--- src/rtl/ica_result_reader.sv ---
// ica_result_reader
// Consumer end of the FastICA result interface. Each y_valid strobe captures
// {y4,y3,y2,y1} as one frame in a FIFO; frames are streamed out one channel
// per valid/ready transfer through a holding register.
//
// Optional build macro: ICA_SAT_OUT_EN
//   defined   - out_data saturated to signed SAT_W range, sign-extended to DATA_W
//   undefined - out_data is the raw stored sample
//
// Read FSM
//   state | meaning
//   IDLE  | holding register empty, out_valid low, pops as soon as FIFO has a frame
//   SEND  | holding register presents hold[chan]; chan 3 acceptance pops next frame
module ica_result_reader #(
    parameter int DATA_W = 26,
    parameter int DEPTH  = 16,
    parameter int ADDR_W = 4,
    parameter int SAT_W  = 16
) (
    input  logic                     clk,
    input  logic                     rst_n,
    input  logic                     y_valid,
    input  logic signed [DATA_W-1:0] y1,
    input  logic signed [DATA_W-1:0] y2,
    input  logic signed [DATA_W-1:0] y3,
    input  logic signed [DATA_W-1:0] y4,
    output logic signed [DATA_W-1:0] out_data,
    output logic [1:0]               out_chan,
    output logic                     out_last,
    output logic                     out_valid,
    input  logic                     out_ready,
    output logic                     fifo_full,
    output logic                     fifo_empty,
    output logic [ADDR_W:0]          count,
    output logic                     overflow,
    input  logic                     clr_ovf
);

    localparam int FRAME_W = 4 * DATA_W;

    typedef enum logic {IDLE, SEND} state_t;

    state_t               state;
    logic [FRAME_W-1:0]   mem [DEPTH];
    logic [ADDR_W:0]      wr_ptr;
    logic [ADDR_W:0]      rd_ptr;
    logic [FRAME_W-1:0]   hold;
    logic [1:0]           chan;
    logic                 push;
    logic                 pop;
    logic                 accept;
    logic signed [DATA_W-1:0] raw;

    // Pointer-derived status; the extra MSB distinguishes full from empty.
    assign fifo_empty = (wr_ptr == rd_ptr);
    assign fifo_full  = (wr_ptr[ADDR_W] != rd_ptr[ADDR_W]) &&
                        (wr_ptr[ADDR_W-1:0] == rd_ptr[ADDR_W-1:0]);
    assign count      = wr_ptr - rd_ptr;

    // Full is judged on start-of-cycle state, so a same-cycle pop never frees a slot.
    assign push   = y_valid && !fifo_full;
    assign accept = (state == SEND) && out_ready;
    assign pop    = !fifo_empty && ((state == IDLE) || (accept && (chan == 2'd3)));

    // Frame storage write port.
    always_ff @(posedge clk) begin
        if (push)
            mem[wr_ptr[ADDR_W-1:0]] <= {y4, y3, y2, y1};
    end

    // Write pointer.
    always_ff @(posedge clk or negedge rst_n) begin
        if (!rst_n)
            wr_ptr <= '0;
        else if (push)
            wr_ptr <= wr_ptr + 1'b1;
    end

    // Sticky overflow; a drop in the same cycle as a clear keeps the flag set.
    always_ff @(posedge clk or negedge rst_n) begin
        if (!rst_n)
            overflow <= 1'b0;
        else if (y_valid && fifo_full)
            overflow <= 1'b1;
        else if (clr_ovf)
            overflow <= 1'b0;
    end

    // Read FSM: holding register, channel index, read pointer and out_valid.
    always_ff @(posedge clk or negedge rst_n) begin
        if (!rst_n) begin
            state     <= IDLE;
            chan      <= 2'd0;
            hold      <= '0;
            rd_ptr    <= '0;
            out_valid <= 1'b0;
        end else begin
            case (state)
                IDLE: begin
                    if (pop) begin
                        hold      <= mem[rd_ptr[ADDR_W-1:0]];
                        rd_ptr    <= rd_ptr + 1'b1;
                        chan      <= 2'd0;
                        state     <= SEND;
                        out_valid <= 1'b1;
                    end
                end
                SEND: begin
                    if (accept) begin
                        if (chan != 2'd3) begin
                            chan <= chan + 2'd1;
                        end else if (pop) begin
                            hold   <= mem[rd_ptr[ADDR_W-1:0]];
                            rd_ptr <= rd_ptr + 1'b1;
                            chan   <= 2'd0;
                        end else begin
                            state     <= IDLE;
                            out_valid <= 1'b0;
                        end
                    end
                end
                default: begin
                    state     <= IDLE;
                    out_valid <= 1'b0;
                end
            endcase
        end
    end

    // Select the current channel from the holding register.
    always_comb begin
        raw = hold[DATA_W-1:0];
        case (chan)
            2'd0: raw = hold[DATA_W-1:0];
            2'd1: raw = hold[2*DATA_W-1:DATA_W];
            2'd2: raw = hold[3*DATA_W-1:2*DATA_W];
            2'd3: raw = hold[4*DATA_W-1:3*DATA_W];
            default: raw = hold[DATA_W-1:0];
        endcase
    end

`ifdef ICA_SAT_OUT_EN
    // In range when all bits from the SAT_W sign bit upward agree; otherwise clamp by sign.
    always_comb begin
        if ((&raw[DATA_W-1:SAT_W-1]) || !(|raw[DATA_W-1:SAT_W-1]))
            out_data = raw;
        else
            out_data = {{(DATA_W-SAT_W+1){raw[DATA_W-1]}}, {(SAT_W-1){~raw[DATA_W-1]}}};
    end
`else
    assign out_data = raw;
`endif

    assign out_chan = chan;
    assign out_last = out_valid && (chan == 2'd3);

endmodule
--- config.mk ---
export PLATFORM = ihp-sg13g2
export DESIGN_NAME = ica_result_reader
export DESIGN_NICKNAME = d
export VERILOG_FILES = /design/src/rtl/ica_result_reader.sv
export SDC_FILE = /design/constraint.sdc
export NUM_CORES = 2
export LEC_CHECK = 0
export ABC_AREA = 1
export ABC_CLOCK_PERIOD_IN_PS = 1700
export BUFFER_PORTS_ARGS = -buffer_cell sg13g2_buf_2
export CAP_MARGIN = 15
export CORE_MARGIN = 20
export CORE_UTILIZATION = 60
export CTS_BUF_LIST = sg13g2_buf_16
export DETAILED_ROUTE_END_ITERATION = 10
export GPL_ROUTABILITY_DRIVEN = 0
export PLACE_DENSITY_LB_ADDON = 0.05
export SLEW_MARGIN = 40
export SYNTH_ARGS = -nofsm -noshare
export SYNTH_HDL_FRONTEND = slang
export SYNTH_SLANG_ARGS = --single-unit
--- constraint.sdc ---
create_clock -name clk -period 1.7 [get_ports clk]
set_input_delay 0.085 -clock clk [delete_from_list [all_inputs] [get_ports clk]]
set_output_delay 0.085 -clock clk [all_outputs]
set_load 0.1 [all_outputs]
==> impl_metrics.toml <==
[die]
fp.dieH_um = 579
taps = 0
placementRows = 141
die_area_sq_um = 336000
initial_core_util_pct = 60.7
ios = 147
dieWidth_um = 579
core-area_sq_um = 287000

[timing]
drv_fanout = 1
max_clock_freq_mhz = 554
totalNegativeSetupSlack_ns = -4.62
finalCriticalPeriod_ns = 1.80
period_share_pct = 106
maxSlewViolCount = 0
worst_pin_slew_ns = 0.364
rsz0062_at_grt = "yes"
relSlewSlack_pct = 85.5
clock_skew_ns = 0.0113
holdWs_ns = 0.193
final.setup.worst_slack_ns = -0.104
setup_viol = 236
hold_viol_final = 0

[logic_synthesis]
ys_ff_latch = 1783
synth_cell_type_count = 25
synth_top_area_cell = "dfrbpq_1"
netlist_top_cells_area = "dfrbpq_1 (50%), nand2_1 (15%), nand3_1 (13%)"
synth_warnings = 1
syn-instance-count = 11400
synth_top_area_share_pct = 50.1
syn_area_per_cell_sq_um = 15.2
synthesis.area_sq_um = 175000
ys_seq_area_share_pct = 50.1

[cells_and_area]
drive_gt1_share_pct = 15.2
area_delta_synth_final_pct = 27.0
final_cell_mix = "nand2_1 (3547), nand3_1 (2454), dfrbpq_1 (1778)"
final_common_cell = "nand2_1"
nNetsFinal = 14700

[min_path]
min_from = "y2[13]"
hold_depth = 4
min_to = "mem[4][39]"
hp-class = "input port to register"

[clocking]
clockBufferDepth = 4
cts_root_buf = "buf_16"
numClockSinks = 1783
cts_tree = "done"
clk_latency_ns = 0.46
cts_buffers = 272
clk_pin_slew_ns = 0.03
htree_levels = 5

[worst_setup_path]
crit_arrival_ns = 2.15
path_delay_family = "buffers and inverters"
slowest_stage = "dfrbpq_2"
worst_ep_required_time_ns = 2.04
cp_num_buf_inv = 11
path_class = "register to register"
cp-start-kind = "register"
crit_path_end_kind = "register"
critPathMaxFanout = 5
worstReg2RegEnd = "mem[1][46]"
crit_path_cell_trace = "buf_8, xnor2_1, buf_2, nand2_2, buf_1, nor3_2, buf_8, buf_1, nor3_2, buf_8, buf_16, buf_16, buf_8, buf_16, buf_16, nand3_1, nand2_1"
slowest_delay_ns = 0.19
r2r_cells = 17
reg2reg_slack_ns = -0.10
r2r-start = "rd_ptr[0]"

[status]
status = "finished with violations"
violations = "max-fanout violations, negative setup slack"

[placed_design]
io_buffers = 146
dp_hpwl_um = 380000

[global_routing]
metal2_usage_pct = 43.4
grtUsageTotal_pct = 18.5
grt-busiest-layer = "Metal2"
antenna_found_initial = 18
grt.overflow.total = 0
use_metal4_pct = 1.94
metal3_usage_pct = 30.1
grt_pass1_vias = 87600
grt_first_pass_wirelength_um = 716000
grt_max_degree = 17

[detailed_routing]
drt.antenna.violating_nets = 0
vias_per_cell = 6.29
dr.pass1.iters = 5
metal2Wirelength_um = 235000
finalWirelength_um = 506000
dr.first_iter.drc_count = 7486
route.detailed.drc = 0
metal3_length_um = 223000
wire_per_inst_um = 34.5
dr_total_vias = 92000
wl_metal4_um = 45800

[pwr]
p_total_mw = 204
seqPwrFrac_pct = 44.1
ir_worst_vdd_mv = 53.3
sw_frac_of_total_pct = 31.6
p_leak_nw = 5930
p_sw_mw = 64.5
comb_power_share_pct = 38.1
p_per_area_nw_per_um2 = 920
p_int_mw = 139
power_frac_clock_pct = 17.8

[run]
drv_cap = 0
[worst register-to-register path, stage delays in order, from the launching register on]
cell      delay (ns)
dfrbpq_2        0.19
buf_8           0.09
xnor2_1         0.10
buf_2           0.11
nand2_2         0.05
buf_1           0.08
nor3_2          0.04
buf_8           0.09
buf_1           0.07
nor3_2          0.16
buf_8           0.16
buf_16          0.09
buf_16          0.09
buf_8           0.08
buf_16          0.06
buf_16          0.06
nand3_1         0.10
nand2_1         0.05
[cell families after synthesis]
family,after synthesis,share of synthesized area (%)
AO/OA/AOI/OAI,795,4.22
XOR/XNOR,15,0.125
buffers and inverters,1352,10.1
flip-flops,1783,50.1
other,1,0.00416
AND/OR/NAND/NOR,7498,35.5
[cells in the mapped netlist]
cell and count:
a21oi_1 575, a22oi_1 89, buf_1 436, buf_16 56, buf_2 220, buf_4 190
buf_8 262, dfrbpq_1 1783, inv_1 184, inv_2 4, nand2_1 3597, nand2_2 455
nand2b_1 537, nand3_1 2454, nand3b_1 9, nand4_1 16, nor2_1 288, nor2_2 1
nor2b_1 125, nor3_1 11, nor3_2 5, o21ai_1 131, tiehi 1, xnor2_1 12
xor2_1 3
[flip-flops by register name, indices dropped and copies added, names as in the netlist]
name       count
rd_ptr         5
state          1
mem         1664
out_valid      1
hold         104
out_chan       2
wr_ptr         5
overflow       1
[worst max path at each step]
stage / startpoint / endpoint / cells past startpoint
floorplan: out_chan[1] / out_data[17] / 6
global placement: wr_ptr[0] / mem[15][27] / 10
detailed placement: wr_ptr[2] / mem[5][36] / 11
CTS: out_chan[1] / out_data[17] / 7
global route: out_chan[1] / out_data[17] / 7
finish: rd_ptr[0] / mem[1][46] / 17
[layout make-up]
class / count / area, sq um
Inverter: 188 / 1070
Clock inverter: 1 / 5.44
Tie cell: 1664 / 12100
Clock buffer: 273 / 12400
Multi-Input combinational cell: 8308 / 69800
Timing Repair Buffer: 2415 / 38900
Sequential cell: 1783 / 87400
Fill cell: 12200 / 65600
Antenna cell: 5 / 27.2
[stage by stage]
step | utilization [%] | cell area (sq um) | instances | worst slack [ns]
detailed placement | 69.2 | 199000 | 14100 | -0.456
finish | 77.2 | 222000 | 14600 | -0.104
global placement | 69.2 | 199000 | 14100 | -0.401
floorplan | - | 187000 | 13100 | 0.0817
global route | 77.2 | 222000 | 14600 | -0.234
CTS | 74.7 | 215000 | 14500 | -0.133
[power groups by stage]
stage / registers, mW / logic [mW] / clock network (mW)
floorplan: 87.0 / 41.6 / 0
global placement: 89.5 / 67.3 / 0
detailed placement: 89.9 / 68.5 / 0
CTS: 89.6 / 70.8 / 36.0
global route: 91.0 / 82.6 / 37.5
finish: 90.0 / 77.7 / 36.3
[repair_timing]
action / 4_1_cts / 5_1_grt
pin swaps: 33 / 137
gates resized for setup: 192 / 573
endpoints found under the setup margin: 1540 / 1236
hold buffers: 108 / 0
setup buffers: 45 / 106
endpoints found under the hold margin: 1096 / 0
gates cloned: 0 / 0
[layer usage]
| metal | part of all wire, % | vias up |
|---|---|---|
| Metal3 | 44 | 5101 |
| Metal1 | - | 43300 |
| Metal4 | 9.1 | 185 |
| Metal2 | 46 | 43400 |
| Metal5 | 0.48 | - |
Power figures use the tool's default switching activity.
